--- config.mk ---
export PLATFORM = asap7
export DESIGN_NAME = count_monitor_flat
export DESIGN_NICKNAME = d
export VERILOG_FILES = /design/src/rtl/count_pkg.sv /design/src/rtl/count_monitor_if.sv /design/src/rtl/count_monitor_seg7.sv /design/src/rtl/count_monitor.sv /design/src/flat_wrapper.sv
export SDC_FILE = /design/constraint.sdc
export NUM_CORES = 1
export LEC_CHECK = 0
export BUFFER_PORTS_ARGS = -buffer_cell BUFx4_ASAP7_75t_R
export CORE_UTILIZATION = 61
export CORNER = WC
export DETAILED_ROUTE_END_ITERATION = 12
export GPL_ROUTABILITY_DRIVEN = 0
export PLACE_DENSITY = 0.86
export SLEW_MARGIN = 20
export SYNTH_ARGS = -nofsm -noshare
export SYNTH_HDL_FRONTEND = slang
export SYNTH_HIERARCHICAL = 1
export SYNTH_MINIMUM_KEEP_SIZE = 0
export SYNTH_SLANG_ARGS = --single-unit
export TNS_END_PERCENT = 50
--- constraint.sdc ---
# times in ps, capacitances in fF
create_clock -name Clk -period 930 [get_ports Clk]
set_input_delay 93 -clock Clk [delete_from_list [all_inputs] [get_ports Clk]]
set_output_delay 93 -clock Clk [all_outputs]
set_load 10 [all_outputs]
--- src/rtl/count_pkg.sv ---
// rtl/count_pkg.sv - shared state enum, mode constants, successor/gray helpers and seven-segment table
package count_pkg;

    typedef enum logic [1:0] {IDLE, ACQ, LOCKED, FAULT} state_t;

    localparam logic MODE_BIN  = 1'b0;
    localparam logic MODE_GRAY = 1'b1;

    // Active-low {g,f,e,d,c,b,a}; entry i shows digit i.
    localparam logic [7:0][6:0] SEG_TABLE = {
        7'b1111000, 7'b0000010, 7'b0010010, 7'b0011001,
        7'b0110000, 7'b0100100, 7'b1111001, 7'b1000000
    };

    function automatic logic [2:0] gray2bin(input logic [2:0] g);
        logic [2:0] b;
        b[2] = g[2];
        b[1] = g[2] ^ g[1];
        b[0] = g[2] ^ g[1] ^ g[0];
        return b;
    endfunction

    function automatic logic [2:0] bin2gray(input logic [2:0] b);
        return b ^ (b >> 1);
    endfunction

    function automatic logic [2:0] succ(input logic [2:0] count, input logic mode);
        if (mode == MODE_GRAY)
            return bin2gray(gray2bin(count) + 3'd1);
        return count + 3'd1;
    endfunction

endpackage

--- src/rtl/count_monitor_if.sv ---
// rtl/count_monitor_if.sv - counter sample inputs and monitor status outputs
interface count_monitor_if #(
    parameter int ERR_W  = 8,
    parameter int WRAP_W = 8
) ();
    logic              Mode;
    logic [2:0]        Count;
    logic [2:0]        Index;
    logic [6:0]        Seg;
    logic              Locked;
    logic              ErrFlag;
    logic [ERR_W-1:0]  ErrCnt;
    logic [WRAP_W-1:0] WrapCnt;

    modport master (
        output Mode, Count,
        input  Index, Seg, Locked, ErrFlag, ErrCnt, WrapCnt
    );

    modport slave (
        input  Mode, Count,
        output Index, Seg, Locked, ErrFlag, ErrCnt, WrapCnt
    );
endinterface

--- src/rtl/count_monitor_seg7.sv ---
// rtl/count_monitor_seg7.sv - combinational 3-bit digit to active-low seven-segment lookup
module seg7_decoder
    import count_pkg::*;
(
    input  logic [2:0] digit,
    output logic [6:0] seg
);
    assign seg = SEG_TABLE[digit];
endmodule

--- src/rtl/count_monitor.sv ---
// rtl/count_monitor.sv - successor checker, lock FSM, index/segment display and error/wrap statistics
module count_monitor
    import count_pkg::*;
#(
    parameter int LOCK_N = 4,
    parameter int ERR_W  = 8,
    parameter int WRAP_W = 8
) (
    input  logic            Clk,
    input  logic            nReset,
    count_monitor_if.slave  mon
);
    localparam logic [3:0] LOCK_TGT = 4'(LOCK_N);

    state_t            state, state_nx;
    logic [3:0]        good, good_nx;
    logic [2:0]        prev;
    logic [2:0]        index, index_nx;
    logic [6:0]        seg, seg_nx;
    logic              err_flag;
    logic [ERR_W-1:0]  err_cnt;
    logic [WRAP_W-1:0] wrap_cnt;
    logic              hit, err_inc, wrap_inc;

    // Checked against the current mode: a mode switch reaches the counter one edge early.
    assign hit      = (mon.Count == succ(prev, mon.Mode));
    assign index_nx = (mon.Mode == MODE_GRAY) ? gray2bin(mon.Count) : mon.Count;

    // Decode the incoming index so Seg lands on the same edge as Index.
    seg7_decoder u_seg7 (
        .digit (index_nx),
        .seg   (seg_nx)
    );

    always_comb begin
        state_nx = state;
        good_nx  = good;
        err_inc  = 1'b0;
        wrap_inc = 1'b0;
        unique case (state)
            IDLE: begin
                state_nx = ACQ;
                good_nx  = 4'd0;
            end
            ACQ: begin
                if (hit) begin
                    good_nx = good + 4'd1;
                    if (good + 4'd1 == LOCK_TGT)
                        state_nx = LOCKED;
                end else begin
                    good_nx = 4'd0;
                end
            end
            LOCKED: begin
                if (hit) begin
                    // A correct step landing on 000 is always index 7 -> 0 in either mode.
                    wrap_inc = (mon.Count == 3'b000);
                end else begin
                    state_nx = FAULT;
                    err_inc  = 1'b1;
                end
            end
            FAULT: begin
                state_nx = ACQ;
                good_nx  = 4'd0;
            end
            default: begin
                state_nx = IDLE;
                good_nx  = 4'd0;
            end
        endcase
    end

    always_ff @(posedge Clk) begin
        if (!nReset) begin
            state    <= IDLE;
            good     <= 4'd0;
            prev     <= 3'd0;
            index    <= 3'd0;
            seg      <= SEG_TABLE[0];
            err_flag <= 1'b0;
            err_cnt  <= '0;
            wrap_cnt <= '0;
        end else begin
            state    <= state_nx;
            good     <= good_nx;
            prev     <= mon.Count;
            index    <= index_nx;
            seg      <= seg_nx;
            err_flag <= err_flag | err_inc;
            if (err_inc && (err_cnt != {ERR_W{1'b1}}))
                err_cnt <= err_cnt + 1'b1;
            if (wrap_inc)
                wrap_cnt <= wrap_cnt + 1'b1;
        end
    end

    assign mon.Index   = index;
    assign mon.Seg     = seg;
    assign mon.Locked  = (state == LOCKED);
    assign mon.ErrFlag = err_flag;
    assign mon.ErrCnt  = err_cnt;
    assign mon.WrapCnt = wrap_cnt;

endmodule

--- src/flat_wrapper.sv ---
// flat-port wrapper written by rule: the top's interface ports become plain ports
module count_monitor_flat import count_pkg::*;
#(
    parameter int LOCK_N = 4,
    parameter int ERR_W  = 8,
    parameter int WRAP_W = 8
)
  (Clk, nReset, mon_Mode, mon_Count, mon_Index, mon_Seg, mon_Locked, mon_ErrFlag, mon_ErrCnt, mon_WrapCnt);
  count_monitor_if #(.ERR_W(ERR_W), .WRAP_W(WRAP_W)) mon_i ();
  input  logic Clk;
  input  logic nReset;
  input wire logic [$bits(mon_i.Mode)-1:0] mon_Mode;
  input wire logic [$bits(mon_i.Count)-1:0] mon_Count;
  output wire logic [$bits(mon_i.Index)-1:0] mon_Index;
  output wire logic [$bits(mon_i.Seg)-1:0] mon_Seg;
  output wire logic [$bits(mon_i.Locked)-1:0] mon_Locked;
  output wire logic [$bits(mon_i.ErrFlag)-1:0] mon_ErrFlag;
  output wire logic [$bits(mon_i.ErrCnt)-1:0] mon_ErrCnt;
  output wire logic [$bits(mon_i.WrapCnt)-1:0] mon_WrapCnt;
  assign mon_i.Mode = mon_Mode;
  assign mon_i.Count = mon_Count;
  assign mon_Index = mon_i.Index;
  assign mon_Seg = mon_i.Seg;
  assign mon_Locked = mon_i.Locked;
  assign mon_ErrFlag = mon_i.ErrFlag;
  assign mon_ErrCnt = mon_i.ErrCnt;
  assign mon_WrapCnt = mon_i.WrapCnt;
  count_monitor #(.LOCK_N(LOCK_N), .ERR_W(ERR_W), .WRAP_W(WRAP_W)) u_core (.Clk(Clk), .nReset(nReset), .mon(mon_i));
endmodule
== Word-level counts from Yosys, hierarchy flattened ==
Memory sizes are Yosys's and may differ from the RTL's. A register that Yosys moved wholly into a read port is not among the register bits.
Index checks and enable logic that the tools add are counted.
Operators by class
  bitwise gates (word level): 6
  equal/unequal tests: 9
  add/subtract/negate cells: 5
  muxes and demuxes: 14
  reductions and logical operators: 7
Operator list (number)
  $add 8x1->8 const B: 2
  $mux 2: 4
  $ne 8x8->1 const B: 1
  $pmux 4 s2: 1
  $add 3x1->3 const B: 2
  $mux 3: 2
  $pmux 2 s3: 1
  $mux 1: 5
  $add 4x1->4 const B: 1
  $eq 2x2->1 const B: 2
  $eq 4x3->1 const B: 1
  $mux 4: 1
  $ne 2x1->1 const B: 2
  $xor 1x1->1: 4
  $eq 3x3->1: 1
  $logic_not 3->1: 1
  $reduce_and 3->1: 1
  $xor 3x2->3: 1
  $eq 2x1->1 const B: 1
  $logic_not 2->1: 1
  $ne 2x2->1 const B: 1
  $reduce_bool 2->1: 1
  $reduce_or 2->1: 1
  $logic_and 1x1->1: 1
  other kinds (2): 2
Storage, ports and cells
  bits of input ports: 6
  memories kept: 1
  output and inout bits: 28
  register bits after elaboration: 29
  logic and storage cells: 49
  bits in read-only memories: 56
Memory list
  (no name shown): depth 8, bits a word 7, rd ports 1, clocked after memory_dff 1, write ports 0, line count_monitor_seg7.sv:8  | assign seg = SEG_TABLE[digit];

== Depth between registers and ports, before layout ==
Gate-level depths: netlist of the first run.
  word-level depth: 10
  mapped depth: 9
  mapped depth without buffers: 7

== By module ==
The synthesis of the first run kept the hierarchy.
By module, submodules not included
  count_monitor: area each 25.034 sq um, seq. area each 10.206 sq um, times used 1, cells each 204
  seg7_decoder: area each 1.254 sq um, seq. area each 0.000 sq um, times used 1, cells each 13

== Worst setup path before layout of the first run ==
Ideal clock, no wire load.
  path type: input to register
  start: input mon_Mode
  end: register u_core.wrap_cnt[7] (netlist: u_core/mon.WrapCnt[7])
  data arrival time: 465.6 ps
  setup time: 27.7 ps
  path buffers: 1
  data required time: 902.3 ps
  stages: 8
  slack: 436.7 ps
  cell sequence: BUFx4 -> NAND2x1 -> AO21x1 -> OA211x2 -> OR4x2 -> OR5x1 -> XNOR2x1 -> AND2x4
Between the ends
  word-level cells in the longest chain between the ends: 5
RTL lines
  start: declaration: line flat_wrapper.sv:12  | input wire logic [$bits(mon_i.Mode)-1:0] mon_Mode;
  $mux 1: line count_pkg.sv:28  | if (mode == MODE_GRAY)
  $mux 3: line count_pkg.sv:30  | return count + 3'd1;
  $eq 3x3->1: line count_monitor.sv:26  | assign hit = (mon.Count == succ(prev, mon.Mode));
  $mux 1: line count_monitor.sv:55  | if (hit) begin
  $mux 1: line count_monitor.sv:40  | unique case (state)
  end signal: assignment: line count_monitor.sv:94  | wrap_cnt <= wrap_cnt + 1'b1;
  end: declaration: line count_monitor.sv:22  | logic [WRAP_W-1:0] wrap_cnt;
Every way passes these cells.
A chain may end at the register's enable or synchronous reset.

== Worst setup path in the final report of the first run ==
  start: register u_core.prev[1]
  end: register u_core.err_cnt[5] (netlist: u_core/mon.ErrCnt[5])
Between the ends
  word-level cells in the longest chain between the ends: 10
  elaborated cells between the ends (all ways): 11
  classes of those cells: add/sub (2); eq/ne (1); mux (4); bitwise (3); reduce/logical (1)
RTL lines
  start: declaration: line count_monitor.sv:17  | logic [2:0] prev;
  start signal: assignment: line count_monitor.sv:87  | prev <= mon.Count;
  $xor 1x1->1: line count_pkg.sv:18, count_pkg.sv:19
  $xor 1x1->1: line count_pkg.sv:19  | b[0] = g[2] ^ g[1] ^ g[0];
  $add 3x1->3: line count_pkg.sv:29  | return bin2gray(gray2bin(count) + 3'd1);
  $xor 3x2->3: line count_pkg.sv:24  | return b ^ (b >> 1);
  $mux 3: line count_pkg.sv:28
  $mux 3 *: line count_pkg.sv:30
  $eq 3x3->1 *: line count_monitor.sv:26
  $mux 1 *: line count_monitor.sv:55
  $mux 1 *: line count_monitor.sv:40
  $logic_and 1x1->1 *: line count_monitor.sv:91  | if (err_inc && (err_cnt != {ERR_W{1'b1}}))
  end signal: assignment: line count_monitor.sv:92  | err_cnt <= err_cnt + 1'b1;
  end: declaration: line count_monitor.sv:21  | logic [ERR_W-1:0] err_cnt;
Mark *: on every way between the ends. The rest lies on a longest branch, timed or not. The select of a mux whose other input is x is not followed.

==> summary.md, run 1 <==
| Metric | Value |
|---|---|
| Count leader, synth | INVx1 |
| Worst slew margin | 0.350 |
| Maxcap violations | 0 |
| Cts hold-fix bufs | 0 |
| RSZ-0062 raised after global routing | false |
| Sequential-to-total area share from yosys stat | 0.388 |
| Peak supply drop | 0.735 mV |
| HP Start | mon_Count[0] |
| WP data arrival | 608 ps |
| Number of global-route vias before repair | 1681 |
| Die Height | 8.56 um |
| Synth Cell Area | 26.3 um2 |
| Mapped Avg Cell Area | 0.121 um2 |
| Filler Cells Inserted | 245 |
| PwrDens | 2270 mW/mm2 |
| Fin Hold WS | 57.1 ps |
| Multi-input logic area | 13.3 um2 |
| Ant diodes | 0 |
| Clock slew at reported path FFs | 49 ps |
| Starting DRT DRC Count | 19 |
| Routed Antenna Nets | 0 |
| Prevailing post-synth register cell | DFFHQNx1 |
| Final core utilization | 0.730 |
| DRT Pass-1 Iters | 2 |
| Min Tclk post-route | 555 ps |
| FP Rows | 24 |
| Gr ovfl total | 0 |
| Worst-Margin Slew | 208 ps |
| CP max FO | 11 |
| Count of buffers from port buffering | 33 |
| Worst Setup End Kind | flip-flop |
| Synth area leaders | DFFHQNx1 39%, AND2x2 8.0%, AND3x1 7.3%, INVx1 7.0%, AO21x1 4.0% |
| CTS tree | done |
| # DRC | 0 |
| DP Wirelength | 306 um |
| Syn_nets | 223 |
| Distinct cells, synth | 35 |
| Root Buffer Master | BUFx2 |
| CP Class | reg -> reg |
| Share of layout cells above drive strength 1 | 0.353 |
| Via count | 1749 |
| Final setup viols | 0 |
| Crit. Startpoint | u_core/prev[1] |
| Peak Freq | 1800 MHz |
| Total CTS buffers | 5 |
| Worst endpoint required time | 982 ps |
| I/O pin count | 34 |
| Sink Count | 35 |
| Async SR Flop Fraction | 0 |
| H-tree Lvls | 2 |
| Die area | 73.3 um2 |
| Syn Inst Count | 217 |
| Nets | 254 |
| Core box area | 42.3 um2 |
| Final Hold Vio Count | 0 |
| HP Class | in -> reg |
| Syn-to-layout area delta | 17.6% |
| Placed cell count | 289 |
| CTS Buffer Depth | 2 |
| Worst slack at placement | 377 ps |
| Top cells by count, synth | 42 x INVx1, 35 x DFFHQNx1, 24 x AND2x2, 22 x AND3x1, 12 x AO21x1 |
| Synthesized flop and latch total | 35 |
| Worst Clk Skew | 8.35 ps |
| Wirelength per Cell | 1.33 um |
| DR vias/cell | 5.89 |
| Setup bufs post-CTS | 0 |
| TNS Setup | 0 ps |
| Clock latency on the worst-skew pair | 76 ps |
| Die Wd | 8.56 um |
| Pleak | 439 nW |
| Max-slew violation count | 0 |
| Outcome | finished, final reports clean |
| Critical Path Start Type | flip-flop |
| Post-route non-filler standard cell count | 297 |
| Crit share post-route | 0.597 |
| Yosys warnings | 34 |
| First-pass GRT wire length | 686 um |
| Leading area contributor after synthesis | DFFHQNx1 |
| Reg area | 10.2 um2 |
| Starting Density | 0.621 |
| Setup ws final | 375 ps |
| RR Startpoint | u_core/prev[1] |
| Synth top area share | 0.388 |
| Post-CTS Resized | 0 |
| Largest net degree at the start of global routing | 31 |
| WL final | 394 um |
| Total GRT Usage | 0.0708 |
logic make-up (layout without fill, tap and decap cells):
| kind of cell | count (synthesis) | in the layout | share of synthesized area |
|---|---|---|---|
| and+or+nand+nor | 85 | 85 | 0.297 |
| adders and majority gates | 1 | 1 | 0.00499 |
| AOI/OAI and AO/OA | 33 | 33 | 0.135 |
| xor gates and xnor gates | 11 | 11 | 0.0699 |
| DFF | 35 | 35 | 0.388 |
| buffers and inverters | 52 | 84 | 0.105 |
placed cells by master, fill, tap and decap left out, types with 3 or more instances in the layout:
| master | netlist | layout |
|---|---|---|
| AND2x2 | 24 | 24 |
| AND3x1 | 22 | 22 |
| AND4x1 | 3 | 3 |
| AO21x1 | 12 | 12 |
| AOI21x1 | 5 | 5 |
| BUFx2 | 4 | 7 |
| BUFx4 | 1 | 33 |
| DFFHQNx1 | 35 | 35 |
| INVx1 | 42 | 42 |
| NAND2x1 | 10 | 10 |
| NOR2x1 | 5 | 5 |
| OA211x2 | 3 | 3 |
| OA21x2 | 4 | 4 |
| OAI21x1 | 4 | 4 |
| OR3x1 | 9 | 9 |
| OR4x1 | 3 | 3 |
| XNOR2x1 | 3 | 3 |
| XNOR2x2 | 5 | 5 |
where the power goes:
part           internal, mW  switching (mW)  leakage [nW]  total, mW
sequential           0.0360        0.000597          92.5     0.0367
combinational       0.00559         0.00737           336     0.0133
clock               0.00942          0.0108          10.8     0.0202
stage by stage:
step / cell area [um2] / total power [mW]
finish: 30.9 / 0.0702
global route: 30.9 / 0.0719
CTS: 30.9 / 0.0706
detailed placement: 30.2 / 0.0515
global placement: 30.2 / 0.0514
floorplan: 26.3 / 0.0492
area by class of cell:
class | instances | area share
clock buffer | 8 | 0.0231
inverter | 43 | 0.0613
multi-input combinational | 130 | 0.431
sequential | 35 | 0.330
tap | 48 | 0.0453
timing repair buffer | 33 | 0.109
critical path, cell delays in order, from the launching register on:
cell and delay, ps:
DFFHQNx1 127, XNOR2x2 72, AND3x1 33, OR3x1 43, AO221x1 56, AOI211x1 103
AO21x1 57, AND3x1 38
sequential cells by signal (all words and copies together), names as in the netlist:
| register | cells |
|---|---|
| u_core/mon.ErrFlag | 1 |
| u_core/mon.WrapCnt | 8 |
| u_core/prev | 3 |
| u_core/mon.Index | 2 |
| u_core/good | 4 |
| u_core/mon.ErrCnt | 8 |
| u_core/state | 2 |
| u_core/mon.Seg | 7 |
routing by layer:
layer / GRT usage / wire length, um / vias up
M1: - / - / 747
M2: 0.141 / 150 / 910
M3: 0.139 / 191 / 68
M4: 0.0274 / 31 / 24
M5: 0.0379 / 20 / 0
M6: 0 / 0 / 0
M7: 0 / 0 / -
worst paths after layout:
path | to | slack [ps] | depth (start not counted)
worst max-delay path | u_core/mon.ErrCnt[5] | 375 | 7
worst min-delay path | u_core/prev[0] | 57 | 2
worst min register to register | u_core/mon.ErrCnt[7] | 79 | 1
worst max register to register | u_core/mon.ErrCnt[5] | 375 | 7
Power figures use the tool's default switching activity.
==> inputs of run 2 (changes only) <==
Settings changed: CORE_UTILIZATION 61 to 51, PLACE_DENSITY 0.86 to 0.77.
Clock period 930 ps to 470 ps, I/O delays scaled along.
==> summary.md, run 2 (synthesized netlist as in run 1, its figures left out) <==
| Metric | Value |
|---|---|
| H-tree Lvls | 2 (unchanged) |
| DP Wirelength | 321 um (+4.9%) |
| Worst slack at placement | -6.01 ps (-383 ps) |
| Placed cell count | 303 (+4.8%) |
| CP Class | reg -> reg |
| Gr ovfl total | 0 (unchanged) |
| HP Class | in -> reg |
| Min Tclk post-route | 477 ps (-77.9 ps) |
| DR vias/cell | 5.72 (-2.9%) |
| Worst Clk Skew | 8.84 ps (+0.489 ps) |
| Filler Cells Inserted | 272 (+11%) |
| WL final | 412 um (+4.6%) |
| Slowest-stage cell, CP | DFFHQNx1 |
| Largest net degree at the start of global routing | 31 (unchanged) |
| RSZ-0062 raised after global routing | true |
| Count of buffers from port buffering | 33 (unchanged) |
| Most common cell after layout, fill and taps aside | INVx1 |
| Critical Path Start Type | flip-flop |
| FP Rows | 26 (+8.3%) |
| Maxcap violations | 0 (unchanged) |
| CTS tree | done |
| Failing checks | negative setup slack |
| Most frequent cells in the layout | 42 x INVx1, 35 x DFFHQNx1, 33 x BUFx4 |
| Worst slew margin | 0.714 (+0.363) |
| Fin Hold WS | 7.94 ps (-49.2 ps) |
| Wirelength per Cell | 1.32 um (-0.78%) |
| HP Start | mon_Count[0] |
| RR Startpoint | u_core/prev[1] |
| Clock latency on the worst-skew pair | 80 ps (+4 ps) |
| Pleak | 478 nW (+8.9%) |
| Ant diodes | 0 (unchanged) |
| Setup slack, reg-to-reg | -7 ps (-382 ps) |
| Total power | 0.155 mW (+120%) |
| Crit share post-route | 1.02 (+0.418) |
| Peak Freq | 2100 MHz (+16%) |
| CTS Buffer Depth | 2 (unchanged) |
| R2r worst-path depth | 7 (unchanged) |
| Worst endpoint required time | 532 ps (-450 ps) |
| Syn-to-layout area delta | 24.3% |
| Starting Density | 0.525 (-0.0955) |
| Sink Count | 35 (unchanged) |
| DRT Pass-1 Iters | 2 (unchanged) |
| Peak supply drop | 1.05 mV (+43%) |
| Hold Crit Depth | 2 (unchanged) |
| Worst Setup End Kind | flip-flop |
| Number of global-route vias before repair | 1766 (+5.1%) |
| TNS Setup | -7.18 ps (-7.18 ps) |
| Starting DRT DRC Count | 20 (+1) |
| Terminus of the critical flop-to-flop path | u_core/mon.WrapCnt[7] |
| Total GRT Usage | 0.0627 (-0.00815) |
| Hold endpoint | u_core/prev[0] |
| Nets | 266 (+4.7%) |
| Die Wd | 9.18 um (+7.2%) |
| Final setup viols | 1 (+1) |
| Clock slew at reported path FFs | 54 ps (+5 ps) |
| Root Buffer Master | BUFx2 |
| Final core utilization | 0.653 (-0.0768) |
| Top Family by Delay on Critical Path | simple AND/OR/NAND/NOR gates |
| Final Hold Vio Count | 0 (unchanged) |
| First-pass GRT wire length | 703 um (+2.5%) |
| CP max FO | 5 (-6) |
| Worst-path cell chain | OR3x1 > AO21x1 > OA211x2 > OR4x2 > OR5x1 > XNOR2x1 > AND2x4 |
| PwrDens | 4740 mW/mm2 (+110%) |
| Routed Antenna Nets | 0 (unchanged) |
| Worst-Margin Slew | 91.7 ps (-116 ps) |
| I/O pin count | 34 (unchanged) |
| Die area | 84.3 um2 (+15%) |
| Design area | 32.7 um2 (+5.8%) |
| Core box area | 50.0 um2 (+18%) |
| # DRC | 0 (unchanged) |
| Buf/Inv on CP | 0 (unchanged) |
| Setup ws final | -7.18 ps (-382 ps) |
| Post-route non-filler standard cell count | 313 (+5.4%) |
| WP data arrival | 539 ps (-68 ps) |
| Die Height | 9.18 um (+7.2%) |
| Post-DP Area | 31.2 um2 (+3.3%) |
| Via count | 1790 (+2.3%) |
| Total CTS buffers | 5 (unchanged) |
| Largest stage delay, worst path | 105 ps (-22 ps) |
| Share of layout cells above drive strength 1 | 0.387 (+0.0336) |
| Outcome | finished with violations |
| Max-slew violation count | 0 (unchanged) |
## run 2: layout make-up
type / count / area (um2) / share of cell area
repair buffers: 45 / 4.49 / 0.137
multi-input cells: 130 / 13.6 / 0.415
flip-flops and latches: 35 / 10.2 / 0.312
well taps: 52 / 1.52 / 0.0464
clock inverters: 1 / 0.102 / 0.00312
clock buffers: 7 / 0.919 / 0.0281
inverters: 43 / 1.90 / 0.0580
## run 2: power breakdown
group | total, mW | switching, mW | internal (mW)
Sequential | 0.0722 | 0.000888 | 0.0712
Clock | 0.0547 | 0.0253 | 0.0294
Combinational | 0.0280 | 0.0153 | 0.0123
Total | 0.155 | 0.0415 | 0.113
## run 2: routing by layer
layer / track usage / wire, um / vias up
M7: 0 / 0 / -
M6: 0 / 0 / 0
M5: 0.0270 / 17 / 0
M4: 0.0292 / 28 / 25
M3: 0.122 / 196 / 71
M2: 0.128 / 168 / 921
M1: - / - / 773
## run 2: repair_timing
| action | CTS | global route |
|---|---|---|
| hold buffers | 0 | 0 |
| gates resized for setup | 1 | 4 |
| setup buffers | 0 | 2 |
| setup endpoints to repair | 4 | 10 |
| pin swaps | 1 | 6 |
## run 2: worst reg2reg max path, delay by kind of cell, from the launching register on
kind	cells	stage delay, ps
simple gates	4	243
flops	1	105
compound gates	2	88
xor+xnor	1	25
## run 2: worst max path at each step
stage | to | slack (ps) | cells after the start | start
after floorplan | u_core/mon.WrapCnt[7] | -17 | 8 | u_core/prev[2]
after detailed placement | u_core/mon.WrapCnt[7] | -6 | 8 | u_core/prev[1]
after CTS | u_core/mon.WrapCnt[7] | -9 | 7 | u_core/prev[1]
after global placement | u_core/mon.WrapCnt[7] | -2 | 8 | u_core/prev[1]
after global routing | u_core/mon.WrapCnt[7] | -15 | 8 | u_core/prev[1]
final | u_core/mon.WrapCnt[7] | -7 | 7 | u_core/prev[1]
==> inputs of run 3 (changes only) <==
Settings changed: SKIP_LAST_GASP from default to 1, SYNTH_HIERARCHICAL 1 to default, SYNTH_MINIMUM_KEEP_SIZE 0 to default.
==> summary.md, run 3 <==
| Metric | Value |
|---|---|
| Synthesized flop and latch total | 35 (unchanged) |
| Slowest-stage cell, CP | DFFHQNx1 |
| Die area | 88.9 um2 (+5.5%) |
| Clock slew at reported path FFs | 48 ps (-6 ps) |
| # DRC | 0 (unchanged) |
| Failing checks | negative setup slack |
| DRT Pass-1 Iters | 3 (+1) |
| Setup ws final | -4.59 ps (+2.59 ps) |
| Total power | 0.138 mW (-11%) |
| CP Class | reg -> reg |
| Starting DRT DRC Count | 36 (+80%) |
| Syn Inst Count | 234 (+7.8%) |
| Most frequent cells in the layout | 43 x INVx1, 35 x DFFHQNx1, 33 x BUFx4 |
| Critical Path Start Type | flip-flop |
| CTS Buffer Depth | 2 (unchanged) |
| Share of layout cells above drive strength 1 | 0.410 (+0.0231) |
| Wirelength per Cell | 1.43 um (+8.7%) |
| WP data arrival | 534 ps (-5 ps) |
| Maxcap violations | 0 (unchanged) |
| DP Wirelength | 339 um (+5.5%) |
| CP max FO | 7 (+2) |
| Sequential-to-total area share from yosys stat | 0.363 (-0.0257) |
| Starting Density | 0.522 (-0.00331) |
| Filler Cells Inserted | 299 (+9.9%) |
| PwrDens | 4040 mW/mm2 (-15%) |
| Pleak | 478 nW (about the same) |
| Final setup viols | 6 (+5) |
| RSZ-0062 raised after global routing | true |
| Clock latency on the worst-skew pair | 76 ps (-4 ps) |
| Top cells by count, synth | 43 x INVx1, 35 x DFFHQNx1, 21 x AND3x1, 13 x OA21x2 |
| M2 Routed Length | 187 um (+11%) |
| Prevailing post-synth register cell | DFFHQNx1 |
| Worst slew margin | 0.710 (-0.00302) |
| Min Tclk post-route | 475 ps (-2.59 ps) |
| Synth area leaders | DFFHQNx1 36%, INVx1 6.7%, AND3x1 6.5%, OA21x2 4.7%, AND2x2 3.7% |
| Largest stage delay, worst path | 103 ps (-3 ps) |
| Via count | 2110 (+18%) |
| Post-route non-filler standard cell count | 332 (+6.1%) |
| I/O pin count | 34 (unchanged) |
| Nets | 284 (+6.8%) |
| Cts hold-fix bufs | 0 (unchanged) |
| Mapped Avg Cell Area | 0.120 um2 (-0.68%) |
| Max-slew violation count | 0 (unchanged) |
| Peak Freq | 2110 MHz (+0.55%) |
| Ant diodes | 0 (unchanged) |
| Total CTS buffers | 5 (unchanged) |
| Core box area | 53.9 um2 (+7.8%) |
| Root Buffer Master | BUFx2 |
| Peak supply drop | 1.18 mV (+13%) |
| WL final | 475 um (+15%) |
| First-pass GRT wire length | 800 um (+14%) |
| Syn-to-layout area delta | 21.2% |
| Outcome | finished with violations |
| Worst-path cell chain | OR2x2 > OA211x2 > AO21x1 > OR5x1 > OR3x2 > OR3x1 > AOI21x1 |
| Async SR Flop Fraction | 0 (unchanged) |
| Number of global-route vias before repair | 1918 (+8.6%) |
| CTS tree | done |
| Leading area contributor after synthesis | DFFHQNx1 |
| Yosys warnings | 1 (-97%) |
| Total GRT Usage | 0.0690 (+0.00637) |
| FP Rows | 27 (+3.8%) |
| DR vias/cell | 6.36 (+11%) |
| Sink Count | 35 (unchanged) |
| Final Hold Vio Count | 0 (unchanged) |
| Buf/Inv on CP | 0 (unchanged) |
| M4 Routed Length | 40 um (+43%) |
| HP Class | in -> reg |
| Count leader, synth | INVx1 |
| Worst Setup End Kind | flip-flop |
| M3 routed WL | 232 um (+18%) |
| H-tree Lvls | 2 (unchanged) |
| Worst endpoint required time | 530 ps (-2 ps) |
| Most common cell after layout, fill and taps aside | INVx1 |
| Synth Cell Area | 28.2 um2 (+7.1%) |
| Synth top area share | 0.363 (-0.0257) |
| Die Height | 9.43 um (+2.7%) |
| Top Family by Delay on Critical Path | simple AND/OR/NAND/NOR gates |
| Placed cell count | 319 (+5.3%) |
| Die Wd | 9.43 um (+2.7%) |
| Count of buffers from port buffering | 33 (unchanged) |
| Distinct cells, synth | 31 (-11%) |
| Gr ovfl total | 0 (unchanged) |
| Worst-Margin Slew | 92.6 ps (+0.966 ps) |
| Routed Antenna Nets | 0 (unchanged) |
| Largest net degree at the start of global routing | 33 (+6.5%) |
| Syn_nets | 240 (+7.6%) |
| Worst Clk Skew | 6.51 ps (-2.33 ps) |
| Crit share post-route | 1.01 (-0.00551) |
==> run 3: cell types whose count changed after synthesis, sizes merged, moves of 2 or more <==
| cell | change |
|---|---|
| NOR2 | +2 |
| AOI21 | -3 |
| AO32 | +2 |
| OA211 | +5 |
| AND2 | -13 |
| AO21 | -2 |
| BUF | +9 |
| NAND2 | -2 |
| OR4 | +3 |
| OR3 | +4 |
| OA21 | +9 |
| XNOR2 | -2 |
| OAI21 | +3 |
==> run 3: stage by stage <==
step / area [um2] / util / setup slack, ps / setup TNS [ps] / hold slack (ps)
global route: 34.1 / 0.633 / -18.1 / -212 / 13.2
global placement: 32.6 / 0.605 / -6.47 / -7.29 / 84.8
finish: 34.1 / 0.633 / -4.59 / -19.5 / 19.7
floorplan: 28.2 / - / -42.4 / -221 / 73.9
detailed placement: 32.6 / 0.605 / -15.2 / -82.0 / 85.5
CTS: 33.8 / 0.626 / -8.72 / -29.8 / 17.1
==> run 3: repair_timing <==
item                       4_1_cts  5_1_grt
setup endpoints to repair       17       18
gates resized for setup          3        0
setup buffers                    0        4
gates cloned                     2        0
pin swaps                        6        4
==> run 3: cell families after synthesis <==
| family | count (synthesis) | synth area share |
|---|---|---|
| AO/OA/AOI/OAI | 49 | 0.199 |
| XOR/XNOR | 9 | 0.0513 |
| buffers and inverters | 61 | 0.125 |
| flip-flops | 35 | 0.363 |
| AND/OR/NAND/NOR | 80 | 0.262 |
==> run 3: worst paths after layout <==
path,from,to,slack [ps],cells after the start
setup / recovery,u_core.prev[1],u_core.mon.WrapCnt[2],-5,7
setup reg to reg,u_core.prev[1],u_core.mon.WrapCnt[2],-5,7
hold / removal,mon_Count[0],u_core.prev[0],20,2
hold reg to reg,u_core.mon.WrapCnt[2],u_core.mon.WrapCnt[2],85,1
==> run 3: per-layer routing <==
metal,vias up,share of wire,GRT usage
M1,861,-,-
M2,1108,0.39,0.149
M3,119,0.49,0.138
M4,22,0.084,0.0233
M5,0,0.032,0.0243
M6,0,0,0
M7,-,0,0
==> run 3: area by class of cell <==
class / count / area, um2 / area share
tap: 54 / 1.57 / 0.0462
sequential: 35 / 10.2 / 0.299
clock buffer: 7 / 0.685 / 0.0201
multi-input combinational: 140 / 14.9 / 0.436
inverter: 43 / 1.88 / 0.0551
timing repair buffer: 53 / 4.88 / 0.143
==> run 3: report_power, final <==
part           switching [mW]  internal [mW]
combinational          0.0146         0.0111
sequential           0.000849         0.0704
clock                  0.0220         0.0185
